`src/rtl/adma_dm_axi_b_trk_if.sv`:
```
// AXI write-response (B) channel bundle between the interconnect and the B tracker.
// The master modport is the AXI-master side that consumes responses.
interface adma_dm_axi_b_trk_if #(
  parameter int MST_ID_W   = 5,
  parameter int ATX_RESP_W = 2
) ();
  logic [MST_ID_W-1:0]   m_bid_i;
  logic [ATX_RESP_W-1:0] m_bresp_i;
  logic                  m_bvalid_i;
  logic                  m_bready_o;

  modport master (
    input  m_bid_i,
    input  m_bresp_i,
    input  m_bvalid_i,
    output m_bready_o
  );

  modport slave (
    output m_bid_i,
    output m_bresp_i,
    output m_bvalid_i,
    input  m_bready_o
  );
endinterface

```
`src/rtl/adma_dm_axi_b_trk.sv`:
```
// Out-of-order AXI B-response tracker: slot table matched by ID in per-ID issue order,
// per-channel done/error/timeout pulses and outstanding counts.
module adma_dm_axi_b_trk #(
  parameter int DMA_CHN_NUM  = 4,
  parameter int MST_ID_W     = 5,
  parameter int ATX_RESP_W   = 2,
  parameter int ATX_NUM_OSTD = 8,
  parameter int TMO_W        = 16,
  localparam int DMA_CHN_NUM_W = (DMA_CHN_NUM > 1) ? $clog2(DMA_CHN_NUM) : 1,
  localparam int OSTD_CNT_W    = $clog2(ATX_NUM_OSTD + 1),
  localparam int SLOT_W        = $clog2(ATX_NUM_OSTD)
) (
  input  logic                     clk,
  input  logic                     rst,
  input  logic [DMA_CHN_NUM_W-1:0] atx_chn_id,
  input  logic [MST_ID_W-1:0]      atx_awid,
  input  logic                     atx_vld,
  output logic                     atx_rdy,
  input  logic [TMO_W-1:0]         tmo_lim,
  output logic                     atx_done     [0:DMA_CHN_NUM-1],
  output logic                     atx_dst_err  [0:DMA_CHN_NUM-1],
  output logic                     atx_tmo      [0:DMA_CHN_NUM-1],
  output logic [OSTD_CNT_W-1:0]    chn_ostd_cnt [0:DMA_CHN_NUM-1],
  output logic                     unexp_rsp,
  adma_dm_axi_b_trk_if.master      m_b
);

  logic [ATX_NUM_OSTD-1:0]  r_vld;
  logic [DMA_CHN_NUM_W-1:0] r_chn       [ATX_NUM_OSTD];
  logic [MST_ID_W-1:0]      r_id        [ATX_NUM_OSTD];
  logic [OSTD_CNT_W-1:0]    r_rank      [ATX_NUM_OSTD];
  logic [TMO_W-1:0]         r_tmo_cnt   [ATX_NUM_OSTD];
  logic [ATX_NUM_OSTD-1:0]  r_tmo_fired;

  logic                     w_b_hs;
  logic                     w_hit;
  logic [SLOT_W-1:0]        w_hit_idx;
  logic                     w_free_any;
  logic [SLOT_W-1:0]        w_free_idx;
  logic                     w_alloc;
  logic                     w_retire;
  logic [DMA_CHN_NUM_W-1:0] w_hit_chn;
  logic [OSTD_CNT_W-1:0]    w_new_rank;
  logic                     w_bresp_err;
  logic [ATX_NUM_OSTD-1:0]  w_tmo_hit;
  logic [DMA_CHN_NUM-1:0]   w_tmo_chn;

  assign m_b.m_bready_o = ~rst;
  assign w_b_hs         = m_b.m_bvalid_i & m_b.m_bready_o;
  assign atx_rdy        = ~rst & w_free_any;
  assign w_alloc        = atx_vld & atx_rdy;
  assign w_retire       = w_b_hs & w_hit;
  assign w_hit_chn      = r_chn[w_hit_idx];
  assign w_bresp_err    = (m_b.m_bresp_i == 2'b10) | (m_b.m_bresp_i == 2'b11);

  // Descending scan so the lowest index wins for both the match and the free slot.
  always_comb begin
    w_hit      = 1'b0;
    w_hit_idx  = '0;
    w_free_any = 1'b0;
    w_free_idx = '0;
    for (int i = ATX_NUM_OSTD - 1; i >= 0; i--) begin
      if (r_vld[i] && (r_id[i] == m_b.m_bid_i) && (r_rank[i] == '0)) begin
        w_hit     = 1'b1;
        w_hit_idx = SLOT_W'(i);
      end
      if (!r_vld[i]) begin
        w_free_any = 1'b1;
        w_free_idx = SLOT_W'(i);
      end
    end
  end

  // New rank counts same-ID slots that survive this cycle, so it already accounts for a retire.
  always_comb begin
    w_new_rank = '0;
    for (int i = 0; i < ATX_NUM_OSTD; i++) begin
      if (r_vld[i] && (r_id[i] == atx_awid) &&
          !(w_retire && (w_hit_idx == SLOT_W'(i)))) begin
        w_new_rank = w_new_rank + OSTD_CNT_W'(1);
      end
    end
  end

  genvar gi;
  generate
    for (gi = 0; gi < ATX_NUM_OSTD; gi++) begin : g_tmo_hit
      assign w_tmo_hit[gi] = r_vld[gi] & (tmo_lim != '0) &
                             (r_tmo_cnt[gi] == tmo_lim) & ~r_tmo_fired[gi];
    end
    for (gi = 0; gi < DMA_CHN_NUM; gi++) begin : g_tmo_chn
      always_comb begin
        w_tmo_chn[gi] = 1'b0;
        for (int i = 0; i < ATX_NUM_OSTD; i++) begin
          if (w_tmo_hit[i] && (r_chn[i] == DMA_CHN_NUM_W'(gi))) begin
            w_tmo_chn[gi] = 1'b1;
          end
        end
      end
    end
  endgenerate

  always_ff @(posedge clk) begin
    if (rst) begin
      r_vld       <= '0;
      r_tmo_fired <= '0;
      for (int i = 0; i < ATX_NUM_OSTD; i++) begin
        r_chn[i]     <= '0;
        r_id[i]      <= '0;
        r_rank[i]    <= '0;
        r_tmo_cnt[i] <= '0;
      end
    end else begin
      for (int i = 0; i < ATX_NUM_OSTD; i++) begin
        if (w_alloc && (w_free_idx == SLOT_W'(i))) begin
          r_vld[i]       <= 1'b1;
          r_chn[i]       <= atx_chn_id;
          r_id[i]        <= atx_awid;
          r_rank[i]      <= w_new_rank;
          r_tmo_cnt[i]   <= '0;
          r_tmo_fired[i] <= 1'b0;
        end else if (r_vld[i]) begin
          if (r_tmo_cnt[i] != '1) begin
            r_tmo_cnt[i] <= r_tmo_cnt[i] + TMO_W'(1);
          end
          if (w_tmo_hit[i]) begin
            r_tmo_fired[i] <= 1'b1;
          end
          if (w_retire && (w_hit_idx == SLOT_W'(i))) begin
            r_vld[i] <= 1'b0;
          end else if (w_retire && (r_id[i] == m_b.m_bid_i)) begin
            r_rank[i] <= r_rank[i] - OSTD_CNT_W'(1);
          end
        end
      end
    end
  end

  always_ff @(posedge clk) begin
    if (rst) begin
      unexp_rsp <= 1'b0;
      for (int c = 0; c < DMA_CHN_NUM; c++) begin
        atx_done[c]     <= 1'b0;
        atx_dst_err[c]  <= 1'b0;
        atx_tmo[c]      <= 1'b0;
        chn_ostd_cnt[c] <= '0;
      end
    end else begin
      unexp_rsp <= w_b_hs & ~w_hit;
      for (int c = 0; c < DMA_CHN_NUM; c++) begin
        atx_done[c]     <= w_retire && (w_hit_chn == DMA_CHN_NUM_W'(c));
        atx_dst_err[c]  <= w_retire && (w_hit_chn == DMA_CHN_NUM_W'(c)) && w_bresp_err;
        atx_tmo[c]      <= w_tmo_chn[c];
        chn_ostd_cnt[c] <= chn_ostd_cnt[c]
                         + OSTD_CNT_W'(w_alloc && (atx_chn_id == DMA_CHN_NUM_W'(c)))
                         - OSTD_CNT_W'(w_retire && (w_hit_chn == DMA_CHN_NUM_W'(c)));
      end
    end
  end

endmodule
```
`src/flat_wrapper.sv`:
```
// flat-port wrapper written by rule: the top's interface ports become plain ports
module adma_dm_axi_b_trk_flat 
#(
  parameter int DMA_CHN_NUM  = 4,
  parameter int MST_ID_W     = 5,
  parameter int ATX_RESP_W   = 2,
  parameter int ATX_NUM_OSTD = 8,
  parameter int TMO_W        = 16,
  localparam int DMA_CHN_NUM_W = (DMA_CHN_NUM > 1) ? $clog2(DMA_CHN_NUM) : 1,
  localparam int OSTD_CNT_W    = $clog2(ATX_NUM_OSTD + 1),
  localparam int SLOT_W        = $clog2(ATX_NUM_OSTD)
)
  (clk, rst, atx_chn_id, atx_awid, atx_vld, atx_rdy, tmo_lim, atx_done, atx_dst_err, atx_tmo, chn_ostd_cnt, unexp_rsp, m_b_m_bid_i, m_b_m_bresp_i, m_b_m_bvalid_i, m_b_m_bready_o);
  adma_dm_axi_b_trk_if #(.MST_ID_W(MST_ID_W), .ATX_RESP_W(ATX_RESP_W)) m_b_i ();
  input  logic clk;
  input  logic rst;
  input  logic [DMA_CHN_NUM_W-1:0] atx_chn_id;
  input  logic [MST_ID_W-1:0] atx_awid;
  input  logic atx_vld;
  output logic atx_rdy;
  input  logic [TMO_W-1:0] tmo_lim;
  output logic atx_done[0:DMA_CHN_NUM-1];
  output logic atx_dst_err[0:DMA_CHN_NUM-1];
  output logic atx_tmo[0:DMA_CHN_NUM-1];
  output logic [OSTD_CNT_W-1:0] chn_ostd_cnt[0:DMA_CHN_NUM-1];
  output logic unexp_rsp;
  input wire logic [$bits(m_b_i.m_bid_i)-1:0] m_b_m_bid_i;
  input wire logic [$bits(m_b_i.m_bresp_i)-1:0] m_b_m_bresp_i;
  input wire logic [$bits(m_b_i.m_bvalid_i)-1:0] m_b_m_bvalid_i;
  output wire logic [$bits(m_b_i.m_bready_o)-1:0] m_b_m_bready_o;
  assign m_b_i.m_bid_i = m_b_m_bid_i;
  assign m_b_i.m_bresp_i = m_b_m_bresp_i;
  assign m_b_i.m_bvalid_i = m_b_m_bvalid_i;
  assign m_b_m_bready_o = m_b_i.m_bready_o;
  adma_dm_axi_b_trk #(.DMA_CHN_NUM(DMA_CHN_NUM), .MST_ID_W(MST_ID_W), .ATX_RESP_W(ATX_RESP_W), .ATX_NUM_OSTD(ATX_NUM_OSTD), .TMO_W(TMO_W)) u_core (.clk(clk), .rst(rst), .atx_chn_id(atx_chn_id), .atx_awid(atx_awid), .atx_vld(atx_vld), .atx_rdy(atx_rdy), .tmo_lim(tmo_lim), .atx_done(atx_done), .atx_dst_err(atx_dst_err), .atx_tmo(atx_tmo), .chn_ostd_cnt(chn_ostd_cnt), .unexp_rsp(unexp_rsp), .m_b(m_b_i));
endmodule
```
`config.mk`:
```
export PLATFORM = asap7
export DESIGN_NAME = adma_dm_axi_b_trk_flat
export DESIGN_NICKNAME = d
export VERILOG_FILES = /design/src/rtl/adma_dm_axi_b_trk_if.sv /design/src/rtl/adma_dm_axi_b_trk.sv /design/src/flat_wrapper.sv
export SDC_FILE = /design/constraint.sdc
export NUM_CORES = 1
export LEC_CHECK = 0
export ABC_AREA = 1
export BUFFER_PORTS_ARGS = -buffer_cell BUFx2_ASAP7_75t_R
export CAP_MARGIN = 20
export CORE_ASPECT_RATIO = 1.5
export CORE_UTILIZATION = 46
export CORNER = TC
export DETAILED_ROUTE_END_ITERATION = 8
export PLACE_DENSITY = 0.67
export SYNTH_ARGS = -nofsm -noshare
export SYNTH_HDL_FRONTEND = slang
export SYNTH_SLANG_ARGS = --single-unit
```
`constraint.sdc`:
```
# times in ps, capacitances in fF
create_clock -name clk -period 504 [get_ports clk]
set_input_delay 50.4 -clock clk [delete_from_list [all_inputs] [get_ports clk]]
set_output_delay 50.4 -clock clk [all_outputs]
set_load 3 [all_outputs]
```
* Word level (Yosys, flattened, before mapping) *
Memories as Yosys holds them, arrays and structs flattened.
Index checks and enable logic that the tools add are counted.

operators by class
  multiplexer cells = 258
  equal/unequal tests = 78
  divide/modulo/power cells = 0
  add/sub/neg operators = 31
  order comparisons = 0
  bitwise logic cells = 88
  $mul = 0
  reduce and logical (&&, ||, !) cells = 145
  shift operators = 0

operators by type and width
  kind                                                                 count
  16-bit 2-to-1 mux                                                    16
  1-bit 2-to-1 mux                                                     187
  16-bit by 1-bit adder with 16-bit output (second input constant)     8
  16-bit == test                                                       8
  16-bit != test (second input constant)                               8
  1-bit logical AND                                                    100
  4-bit 2-to-1 mux                                                     23
  5-bit == test                                                        16
  1-bit bitwise OR                                                     49
  3-bit 2-to-1 mux                                                     16
  2-bit == test (second input constant)                                22
  5-bit 2-to-1 mux                                                     8
  4-bit zero test                                                      8
  4-bit by 1-bit subtractor with 4-bit output (second input constant)  8
  1-bit AND                                                            29
  4-bit by 1-bit adder with 4-bit output (second input constant)       6
  3-bit == test (second input constant)                                8
  2-bit by 1-bit == test with 1-bit output (second input constant)     10
  2-bit zero test                                                      10
  4-bit by 1-bit adder with 4-bit output                               4
  2-bit 2-to-1 mux                                                     8
  2-bit AND reduction                                                  8
  16-bit nonzero test                                                  1
  2-bit OR reduction                                                   8
  7 further kinds                                                      31

word-level totals
  latch bits = 0
  memories kept = 4
  ROM bits = 0
  bits of input ports = 34
  register bits after elaboration = 45
  memory bits (writable) = 216

memory list
  memory            words  bits a word  rd ports  clocked after memory_dff  wr ports  RTL line                 source
  u_core.r_tmo_cnt  8      16           8         0                         8         adma_dm_axi_b_trk.sv:32  logic [TMO_W-1:0] r_tmo_cnt [ATX_NUM_OSTD];
  u_core.r_id       8      5            8         0                         8         adma_dm_axi_b_trk.sv:30  logic [MST_ID_W-1:0] r_id [ATX_NUM_OSTD];
  u_core.r_rank     8      4            8         0                         8         adma_dm_axi_b_trk.sv:31  logic [OSTD_CNT_W-1:0] r_rank [ATX_NUM_OSTD];
  u_core.r_chn      8      2            9         0                         8         adma_dm_axi_b_trk.sv:29  logic [DMA_CHN_NUM_W-1:0] r_chn [ATX_NUM_OSTD];

* Longest topological paths before layout *
Gate-level depths: netlist (run 1).
An unclocked memory read counts as a cell.

  word-level depth = 33
  gate-level depth with buffers = 24
  depth with buffers taken out = 24

* Worst setup path before layout (run 1) *
OpenSTA, ideal clock, no wires.

  path kind = in2reg
  start = input port m_b_m_bid_i[2]
  end = memory u_core.r_rank[0][10] (netlist name)
  stages on the path = 21
  setup slack = -64.2 ps
  arrival = 546.7 ps
  path through = BUFx4f -> XOR2x2 -> AND3x1 -> NAND3x1 -> NAND2x2 -> OAI21x1 -> NAND2x2 -> INVx4 -> AOI21x1 -> AOI21x1 -> NAND3x1 -> AOI21x1 -> OAI21x1 -> OAI21x1 -> XOR2x2 -> NOR2x1 -> INVx1 -> OAI21x1 -> NAND2x2 -> NAND2x2 -> OAI21x1

RTL lines
  what                RTL line                 source
  start: declaration  flat_wrapper.sv:27       input wire logic [$bits(m_b_i.m_bid_i)-1:0] m_b_m_bid_i;
  end: declaration    adma_dm_axi_b_trk.sv:31

==> flow_summary.toml, run 1 <==
[status]
violations_in_the_final_reports = "setup timing"
status = "complete, but fails checks"

[yosys]
post_synth_num_cell_types = 43
syn-mean-instance-area_sq_um = 0.119
synth_largest_type_area_fraction = 0.317
ys_seq_elements = 261
post_synth_inst_count = 2023
synthTopCellsByArea = "DFFHQNx1, AO32x1, INVx1"
synth_async_sr_flop_share = 0
post_synth_instance_area_sq_um = 240
postSynth.topFlopCell = "DFFHQNx1"
synth.yosys.seq_area_share = 0.317
postSynthNetCount = 2061
synth_top_area_cell = "DFFHQNx1"
yosysWarningCount = 1

[die]
initial_utilization = 0.464
floorplan.io_pins = 65
design.core.area_sq_um = 518
rows = 103
die_width_um = 20.7
die-area_sq_um = 619
fp.dieH_um = 30.0

[sta]
tightestPinTransition_ps = 108
max-slew-margin-rel = 0.662
setup_viol_count_final = 39
timing.hold.ws_ps = 5.85
final-max-slew-violation-count = 0
grt_setup_unrepaired = "true"
timing.final.crit_period_ps = 563
hold_viol = 0
worst_clock_skew_ps = 11.3
fmax_mhz = 1780
finalSetupTns_ps = -1693
finalCritPeriodShare = 1.12
final.setup.worst_slack_ps = -59.3

[setup_path]
crit_start = "u_core.r_id[0][10]$_SDFFCE_PN0P_"
critical_path.slowest_cell = "DFFHQNx1"
cp_slowest_stage_delay_ps = 59
reg2reg_from = "u_core.r_id[0][10]$_SDFFCE_PN0P_"
worstPathArrival_ps = 631
worstRegToRegCells = 22
reg2reg_setup_slack_ps = -59
timing_worst_setup_path_type = "reg2reg"
end_kind = "register"
crit_end = "u_core.r_rank[0][6]$_SDFFCE_PN0P_"
cp_max_fo = 6
crit_path_launch_type = "register"
cp_data_required_time_ps = 572
critical-path-top-cell-by-count = "OAI21x1"
cp_cell_sequence = "XOR2x2 > AND3x1 > AND3x4 > NOR2x2 > BUFx3 > NAND2x1 > AND2x4 > BUFx6f > NAND2x2 > AND3x1 > BUFx6f > INVx5 > AOI21x1 > OAI21x1 > OAI21x1 > XOR2x2 > NOR2x1 > OAI21x1 > AOI21x1 > NAND2x2 > NAND2x2 > OAI21x1"
regToRegEndpoint = "u_core.r_rank[0][6]$_SDFFCE_PN0P_"

[power]
p_leak_nw = 291
netSwitchingFraction = 0.246
clock_power_share = 0.401
netSwitchingPower_uw = 317
cell_internal_pwr_uw = 969
power.density_cell_area_nw_per_um2 = 4550
vdd_drop_max_mv = 2.78
comb_power_share = 0.114
sequential_share_of_power = 0.486

[clocking]
tritoncts = "done"
clock_tree.buffer_depth = 3
cts_sinks = 261
clk_latency_ps = 88
htree_num_levels = 1
cts.root.buffer_cell = "BUFx8"
cts_made_buffers = 16
cts.clk_slew.worst_paths_ps = 19

[drt]
vias = 19500
firstDrtPassIters = 4
remaining_drc_errors = 0
post_drt_wl_per_cell_um = 2.56
finalWirelength_um = 6560
final_antenna_violating_net_count = 0
via_per_inst = 7.60
initialDrtViolationCount = 463

[grt]
grt_overflow_total = 0
global_route.usage.total = 0.124
grt_pass1_wl_um = 9620
grt_pass1_vias = 18000
pin_count_of_the_biggest_net_entering_global_routing = 34

[finish]
fillCellCount = 2673
final_common_cell = "INVx1"
total_inserted_antenna_cells = 0
post_route_cells_drive_above_1_share = 0.316
syn2layout_area_growth_pct = 17.6
num-nets-final = 2388
design_area_sq_um = 282
layout_common_cells = "INVx1, BUFx3, DFFHQNx1, AO32x1, NAND2x1"

[place]
dp.final_hpwl_um = 5090
dp_slack_ps = -91.2
numPortBuffers = 63
detailed_place.area_sq_um = 269
gp_routability_congestion = 0.628

[flow_run]
max_cap_viol_count = 0

[worst_hold_path]
worst_hold_path_type = "in2reg"
-- per-stage QoR --
stage          power, mW  cells  utilization
2_1_floorplan      0.747   2023            -
3_3_place_gp       0.787   2477        0.518
3_5_place_dp       0.788   2477        0.518
4_1_cts             1.29   2531        0.538
5_1_grt             1.31   2566        0.545
6_report            1.29   2566        0.545
-- state kept, by name (all words and copies together) (netlist names) --
signal / flops
u_core.r_vld: 8
u_core.unexp_rsp: 1
u_core.chn_ostd_cnt: 16
u_core.atx_dst_err: 4
u_core.r_chn: 16
u_core.r_id: 40
u_core.atx_done: 4
u_core.r_tmo_fired: 8
u_core.r_tmo_cnt: 128
u_core.r_rank: 32
u_core.atx_tmo: 4
-- cell usage after synthesis, types with 6 or more instances --
master,n
INVx1,417
DFFHQNx1,261
AO32x1,165
NAND2x1,150
AND2x2,127
AO21x1,125
NOR2x1,114
XOR2x2,75
AND3x1,71
AO22x1,70
OAI21x1,66
BUFx2,57
AOI21x1,48
OA21x2,40
XNOR2x2,31
AO221x1,24
OR3x1,24
AND5x1,16
AOI22x1,16
NOR3x1,14
OR4x1,12
OR5x1,12
NAND3x1,11
OAI22x1,11
NAND2x2,8
XNOR2x1,8
OA211x2,6
-- per-layer routing --
metal / up-vias / GRT usage / routed length (um) / part of all wire
M6: 0 / 0 / 0 / 0
M4: 181 / 0.0135 / 598 / 0.091
M2: 10600 / 0.233 / 1940 / 0.30
M1: 7538 / - / - / -
M7: - / 0 / 0 / 0
M3: 1207 / 0.303 / 3690 / 0.56
M5: 0 / 0.0418 / 336 / 0.051
-- critical path, delay by kind of cell (launching register included) --
| family | cells | cell delay (ps) |
|---|---|---|
| buffers and inverters | 4 | 72 |
| DFF | 1 | 59 |
| and+or+nand+nor | 10 | 206 |
| xor gates and xnor gates | 2 | 84 |
| AOI/OAI and AO/OA | 6 | 115 |
-- what timing repair did --
item	4_1_cts	5_1_grt
pin swaps	50	41
setup endpoints to repair	39	82
hold buffers	2	0
setup buffers	24	36
resized for setup	25	11
endpoints found under the hold margin	6	0
-- cells by family after synthesis --
family	count (synthesis)	synth area share
AOI/OAI and AO/OA	582	0.278
and+or+nand+nor	577	0.227
buffers and inverters	485	0.0980
DFF	261	0.317
xor gates and xnor gates	114	0.0766
adders and majority gates	4	0.00340
-- power groups by stage --
stage	clock network, mW	registers [mW]	logic (mW)
5_1_grt	0.534	0.624	0.151
3_5_place_dp	0	0.647	0.141
2_1_floorplan	0	0.648	0.0994
4_1_cts	0.518	0.626	0.144
6_report	0.515	0.625	0.146
3_3_place_gp	0	0.647	0.140
-- worst min path at each step --
stage                                               endpoint  depth (start not counted)  slack, ps                               start
after detailed placement  u_core.r_tmo_fired[6]$_SDFFE_PP0P_                          1         56  u_core.r_tmo_fired[6]$_SDFFE_PP0P_
final                       u_core.r_chn[5][0]$_SDFFCE_PN0P_                          2          6                       atx_chn_id[0]
after global placement    u_core.r_tmo_fired[6]$_SDFFE_PP0P_                          1         56  u_core.r_tmo_fired[6]$_SDFFE_PP0P_
after CTS                   u_core.r_chn[1][0]$_SDFFCE_PN0P_                          2          1                       atx_chn_id[0]
after floorplan           u_core.r_tmo_fired[6]$_SDFFE_PP0P_                          1         54  u_core.r_tmo_fired[6]$_SDFFE_PP0P_
after global routing        u_core.r_chn[5][0]$_SDFFCE_PN0P_                          2          2                       atx_chn_id[0]
-- area by class of cell --
type	instances	area (sq um)	share of cell area
timing repair buffer	373	32.6	0.115
clock buffer	23	6.62	0.0234
inverter	421	18.8	0.0667
tap	206	6.01	0.0213
sequential	261	76.1	0.270
clock inverter	5	0.423	0.00150
multi-input combinational	1277	142	0.502
Power figures use the tool's default switching activity.
==> run 2: changes to the inputs <==
--- a/config.mk
+++ b/config.mk
@@ -6,9 +6,10 @@
 export NUM_CORES = 1
 export LEC_CHECK = 0
 export ABC_AREA = 1
+export ABC_CLOCK_PERIOD_IN_PS = 504
 export BUFFER_PORTS_ARGS = -buffer_cell BUFx2_ASAP7_75t_R
 export CAP_MARGIN = 20
-export CORE_ASPECT_RATIO = 1.5
+export CORE_ASPECT_RATIO = 0.75
 export CORE_UTILIZATION = 46
 export CORNER = TC
 export DETAILED_ROUTE_END_ITERATION = 8
==> run 2 against run 1 <==
Compared with the run above: final cell count fell by 1.4%; sequential power barely moved; clock skew fell by 2.3 ps; the flow still finishes with violations (setup timing); core utilization rose by 0.51 points.
==> flow_summary.toml, run 2 (synthesis gave the netlist of run 1 again) <==
[status]
status = "complete, but fails checks"
violations_in_the_final_reports = "setup timing"

[sta]
finalCritPeriodShare = 1.13
finalSetupTns_ps = -1872
grt_setup_unrepaired = "true"
final.setup.worst_slack_ps = -67.5
fmax_mhz = 1750
worst_clock_skew_ps = 8.91
max-slew-margin-rel = 0.667
timing.hold.ws_ps = 6.62
timing.final.crit_period_ps = 571
final-max-slew-violation-count = 0
setup_viol_count_final = 38
hold_viol = 0
tightestPinTransition_ps = 106

[drt]
firstDrtPassIters = 4
via_per_inst = 7.85
remaining_drc_errors = 0
finalWirelength_um = 6400
vias = 19900
final_antenna_violating_net_count = 0
dr_wl_m4_um = 1010
wirelength_m2_um = 2450
route.m3.wl_um = 2840
initialDrtViolationCount = 430
post_drt_wl_per_cell_um = 2.53

[die]
design.core.area_sq_um = 512
initial_utilization = 0.469
floorplan.io_pins = 65
rows = 72
die_width_um = 28.4
fp.dieH_um = 21.8
die-area_sq_um = 618

[setup_path]
worstRegToRegCells = 19
worstPathArrival_ps = 646
timing_worst_setup_path_type = "reg2reg"
critical-path-top-cell-by-count = "OAI21x1"
crit_path_launch_type = "register"
cp_max_fo = 5
regToRegEndpoint = "u_core.r_rank[0][9]$_SDFFCE_PN0P_"
cp_cell_sequence = "XNOR2x1 > OR3x1 > OR3x2 > BUFx3 > INVx1 > NOR3x2 > AOI21x1 > AOI21x1 > OAI21x1 > BUFx3 > AOI21x1 > OAI21x1 > AOI21x1 > OAI21x1 > BUFx3 > OAI21x1 > AO21x2 > NAND2x2 > OAI21x1"
worst_path_dominant_cell_family = "compound AO/OA/AOI/OAI gates"
critical_path.slowest_cell = "DFFHQNx1"
crit_path_depth = 19
reg2reg_from = "u_core.r_id[0][2]$_SDFFCE_PN0P_"
reg2reg_setup_slack_ps = -67
crit_start = "u_core.r_id[0][2]$_SDFFCE_PN0P_"
cp_data_required_time_ps = 579
crit_end = "u_core.r_rank[0][9]$_SDFFCE_PN0P_"
end_kind = "register"
cp_slowest_stage_delay_ps = 60
cp.buffers_inverters = 4

[finish]
syn2layout_area_growth_pct = 17.3
layout_common_cells = "INVx1, BUFx3, DFFHQNx1, AO32x1, NAND2x1"
largest_reg_flops = 128
num-nets-final = 2379
post_route_cells_drive_above_1_share = 0.312
layout_top_registers = "u_core.r_tmo_cnt (128), u_core.r_id (40), u_core.r_rank (32)"
top_register = "u_core.r_tmo_cnt"
total_inserted_antenna_cells = 0
final_common_cell = "INVx1"
fillCellCount = 2603

[place]
gp_routability_congestion = 0.627
numPortBuffers = 63
dp.final_hpwl_um = 4880
dp_slack_ps = -94.1

[clocking]
clk_latency_ps = 87
htree_num_levels = 1
cts_made_buffers = 16
clock_tree.buffer_depth = 3
cts.root.buffer_cell = "BUFx8"
tritoncts = "done"
cts_sinks = 261
cts.clk_slew.worst_paths_ps = 18

[flow_run]
max_cap_viol_count = 0

[power]
p_leak_nw = 291
total_power_of_the_final_layout_mw = 1.29
power.density_cell_area_nw_per_um2 = 4590
vdd_drop_max_mv = 4.64

[grt]
grt_pass1_wl_um = 9520
pin_count_of_the_biggest_net_entering_global_routing = 34
grt_overflow_total = 0
global_route.usage.total = 0.121
grt_pass1_vias = 17500

[worst_hold_path]
worst_hold_path_type = "in2reg"
## run 2: changes by cell type in the layout (fill, tap and decap cells not counted), moves of 2 or more
cell / previous run / this run
NOR2x2: 11 / 13
BUFx6f: 15 / 23
BUFx3: 293 / 277
INVx3: 7 / 4
INVx5: 3 / 1
NOR2x1: 107 / 105
INVx1: 401 / 404
## run 2: area by class of cell
type	count	area [sq um]	share of cell area
Timing Repair Buffer	364	32.3	0.114
Sequential cell	261	76.1	0.270
Multi-Input combinational cell	1277	142	0.504
Clock inverter	3	0.467	0.00166
Clock buffer	23	6.85	0.0243
Inverter	421	18.8	0.0666
Tap cell	181	5.28	0.0187
## run 2: worst min path at each step
stage / start / cells after the start / end / slack (ps)
after detailed placement: u_core.r_tmo_fired[6]$_SDFFE_PP0P_ / 1 / u_core.r_tmo_fired[6]$_SDFFE_PP0P_ / 56
after global routing: atx_chn_id[0] / 2 / u_core.r_chn[4][0]$_SDFFCE_PN0P_ / 2
after floorplan: u_core.r_tmo_fired[6]$_SDFFE_PP0P_ / 1 / u_core.r_tmo_fired[6]$_SDFFE_PP0P_ / 54
final: atx_chn_id[0] / 2 / u_core.r_chn[4][0]$_SDFFCE_PN0P_ / 7
after global placement: u_core.r_tmo_fired[6]$_SDFFE_PP0P_ / 1 / u_core.r_tmo_fired[6]$_SDFFE_PP0P_ / 55
after CTS: atx_chn_id[0] / 2 / u_core.r_chn[4][0]$_SDFFCE_PN0P_ / 0.5
## run 2: layer usage
metal  up-vias  global-route usage  share of wire
M7           -                   0        0.00094
M6           4                   0        0.00031
M5          11              0.0107          0.013
M4         124              0.0423           0.16
M3        1475               0.226           0.44
M2       10700               0.313           0.38
M1        7521                   -              -
## run 2: report_power, final
group	leakage (nW)	internal, mW	switching, mW
logic	222	0.0662	0.0808
clock network	11.1	0.293	0.229
registers	57.2	0.620	0.00451
## run 2: repair_timing
action                                 CTS  global route
endpoints found under the hold margin    4             0
setup endpoints to repair               38            91
pin swaps                               77            43
hold buffers                             1             0
setup buffers                           38            11
resized for setup                       24            11
## run 2: metrics by stage
step / utilization / area [sq um] / std cells
after floorplan: - / 241 / 2023
after global placement: 0.523 / 268 / 2456
after detailed placement: 0.523 / 268 / 2456
after CTS: 0.547 / 280 / 2520
after global routing: 0.550 / 282 / 2530
final: 0.550 / 282 / 2530
==> run 3: changes to the inputs <==
--- a/config.mk
+++ b/config.mk
@@ -6,14 +6,13 @@
 export NUM_CORES = 1
 export LEC_CHECK = 0
 export ABC_AREA = 1
-export ABC_CLOCK_PERIOD_IN_PS = 504
+export ABC_CLOCK_PERIOD_IN_PS = 540
 export BUFFER_PORTS_ARGS = -buffer_cell BUFx2_ASAP7_75t_R
 export CAP_MARGIN = 20
 export CORE_ASPECT_RATIO = 0.75
 export CORE_UTILIZATION = 46
 export CORNER = TC
 export DETAILED_ROUTE_END_ITERATION = 8
-export PLACE_DENSITY = 0.67
 export SYNTH_ARGS = -nofsm -noshare
 export SYNTH_HDL_FRONTEND = slang
 export SYNTH_SLANG_ARGS = --single-unit
==> constraint.sdc (replaced) <==
# times in ps, capacitances in fF
create_clock -name clk -period 540 [get_ports clk]
set_input_delay 54 -clock clk [delete_from_list [all_inputs] [get_ports clk]]
set_output_delay 54 -clock clk [all_outputs]
set_load 3 [all_outputs]
==> run 3 against run 2 <==
Compared with the run above: the flow still finishes with violations (setup timing); total power shrank 8.0%; clock skew up 2.2 ps; flip-flop and latch count unchanged; final cell count fell by 1.4%; largest power group unchanged.
==> flow_summary.toml, run 3 (synthesis gave the netlist of run 1 again) <==
[clocking]
cts_made_buffers = 16
cts.root.buffer_cell = "BUFx8"
cts_sinks = 261
clock_tree.buffer_depth = 3
cts.clk_slew.worst_paths_ps = 19
htree_num_levels = 1
tritoncts = "done"
clk_latency_ps = 89

[grt]
pin_count_of_the_biggest_net_entering_global_routing = 34
global_route.usage.total = 0.124
globalRoute.busiestLayer = "M2"
grt_pass1_wl_um = 9650
grt_pass1_vias = 16900
global_routing_m2_resource_utilization = 0.342
use_m3 = 0.213
global_route.usage.m4 = 0.0444
grt_overflow_total = 0

[setup_path]
timing_worst_setup_path_type = "reg2reg"
crit_end = "u_core.r_rank[0][29]$_SDFFCE_PP0P_"
crit_path_launch_type = "register"
worstPathArrival_ps = 654
cp_data_required_time_ps = 624
worstRegToRegCells = 23
reg2reg_from = "u_core.r_rank[0][25]$_SDFFCE_PP0P_"
end_kind = "register"
crit_start = "u_core.r_rank[0][25]$_SDFFCE_PP0P_"
regToRegEndpoint = "u_core.r_rank[0][29]$_SDFFCE_PP0P_"
reg2reg_setup_slack_ps = -30
cp_max_fo = 3

[status]
status = "complete, but fails checks"
violations_in_the_final_reports = "setup timing"

[die]
die-area_sq_um = 618
design.core.area_sq_um = 512
die_width_um = 28.4
initial_utilization = 0.469
floorplan.io_pins = 65
rows = 72
fp.dieH_um = 21.8

[drt]
initialDrtViolationCount = 475
post_drt_wl_per_cell_um = 2.63
vias = 19700
finalWirelength_um = 6570
final_antenna_violating_net_count = 0
remaining_drc_errors = 0
via_per_inst = 7.91
firstDrtPassIters = 6

[sta]
timing.hold.ws_ps = 8.13
final.setup.worst_slack_ps = -29.8
fmax_mhz = 1750
grt_setup_unrepaired = "true"
max-slew-margin-rel = 0.665
setup_viol_count_final = 33
worst_clock_skew_ps = 11.1
final-max-slew-violation-count = 0
hold_viol = 0
tightestPinTransition_ps = 107
finalCritPeriodShare = 1.06
timing.final.crit_period_ps = 570

[finish]
post_route_cells_drive_above_1_share = 0.300
design_area_sq_um = 278
layout.core_utilization = 0.542
top_register = "u_core.r_tmo_cnt"
layout_common_cells = "INVx1, DFFHQNx1, BUFx3, AO32x1, NAND2x1"
total_inserted_antenna_cells = 0
num-nets-final = 2341
layout_top_registers = "u_core.r_tmo_cnt (128), u_core.r_id (40), u_core.r_rank (32)"
syn2layout_area_growth_pct = 15.7
final_common_cell = "INVx1"
largest_reg_flops = 128
fillCellCount = 2714

[place]
gp_routability_congestion = 0.619
dp.final_hpwl_um = 4970
detailed_place.area_sq_um = 265
numPortBuffers = 63

[power]
vdd_drop_max_mv = 2.82
total_power_of_the_final_layout_mw = 1.19
p_leak_nw = 282
power.density_cell_area_nw_per_um2 = 4290

[flow_run]
max_cap_viol_count = 0

[worst_hold_path]
holdPathStages = 2
worst_hold_path_type = "in2reg"
==> run 3: changes by cell type in the layout (fill, tap and decap cells not counted), sizes merged <==
cell	previous run	this run
INV	423	426
BUF	387	349
CKINVDC	1	0
==> run 3: what timing repair did <==
item / in CTS / in global routing
endpoints found under the hold margin: 4 / 0
endpoints found under the setup margin: 34 / 39
resized for setup: 15 / 19
pin swaps: 50 / 40
setup buffers: 36 / 14
hold buffers: 1 / 0
==> run 3: where the power goes <==
group	switching, mW	internal, mW	leakage, nW
Clock	0.219	0.250	10.4
Combinational	0.0763	0.0620	215
Sequential	0.00417	0.578	57.2
Total	0.300	0.891	282
==> run 3: critical path: stages (launching register included) <==
cell and delay, ps:
DFFHQNx1 59, NAND2x1 22, NOR2x1 18, AND2x2 28, INVx2 13, NOR3x2 17
OAI21x1 17, AOI21x1 15, BUFx3 22, OAI21x1 24, AOI21x1 21, AOI21x1 28
BUFx3 28, NOR3x2 15, OAI21x1 23, AOI21x1 21, OAI21x1 27, XOR2x2 39
NAND2x1 18, AOI21x1 14, OR3x2 47, BUFx6f 23, AOI21x1 13, OAI21x1 11
==> run 3: metrics by stage <==
stage	instances	setup TNS (ps)	setup slack, ps
4_1_cts	2480	-608	-32.4
5_1_grt	2494	-1175	-47.5
3_3_place_gp	2416	-1664	-58.6
6_report	2494	-562	-29.8
3_5_place_dp	2416	-1911	-65.9
2_1_floorplan	2023	-315	-24.4
==> run 3: worst min path at each step <==
stage,slack [ps],endpoint,start
after floorplan,54,u_core.r_tmo_fired[6]$_SDFFE_PP0P_,u_core.r_tmo_fired[6]$_SDFFE_PP0P_
after global placement,55,u_core.r_tmo_fired[6]$_SDFFE_PP0P_,u_core.r_tmo_fired[6]$_SDFFE_PP0P_
after detailed placement,56,u_core.r_tmo_fired[6]$_SDFFE_PP0P_,u_core.r_tmo_fired[6]$_SDFFE_PP0P_
after CTS,4,u_core.r_chn[2][0]$_SDFFCE_PN0P_,atx_chn_id[0]
after global routing,4,u_core.r_chn[2][0]$_SDFFCE_PN0P_,atx_chn_id[0]
final,8,u_core.r_chn[4][0]$_SDFFCE_PN0P_,atx_chn_id[0]
==> run 3: cell type report <==
class / count / area [sq um] / area share
timing repair buffer: 326 / 28.9 / 0.104
inverter: 421 / 18.7 / 0.0675
sequential: 261 / 76.1 / 0.274
tap: 181 / 5.28 / 0.0190
multi-input combinational: 1277 / 142 / 0.511
clock inverter: 5 / 0.467 / 0.00168
clock buffer: 23 / 6.30 / 0.0227
==> run 3: routing by layer <==
metal  wire, um  up-vias
M7            0        -
M6            3        0
M5          110        2
M4         1030      114
M3         2720     1476
M2         2700    10700
M1            -     7446
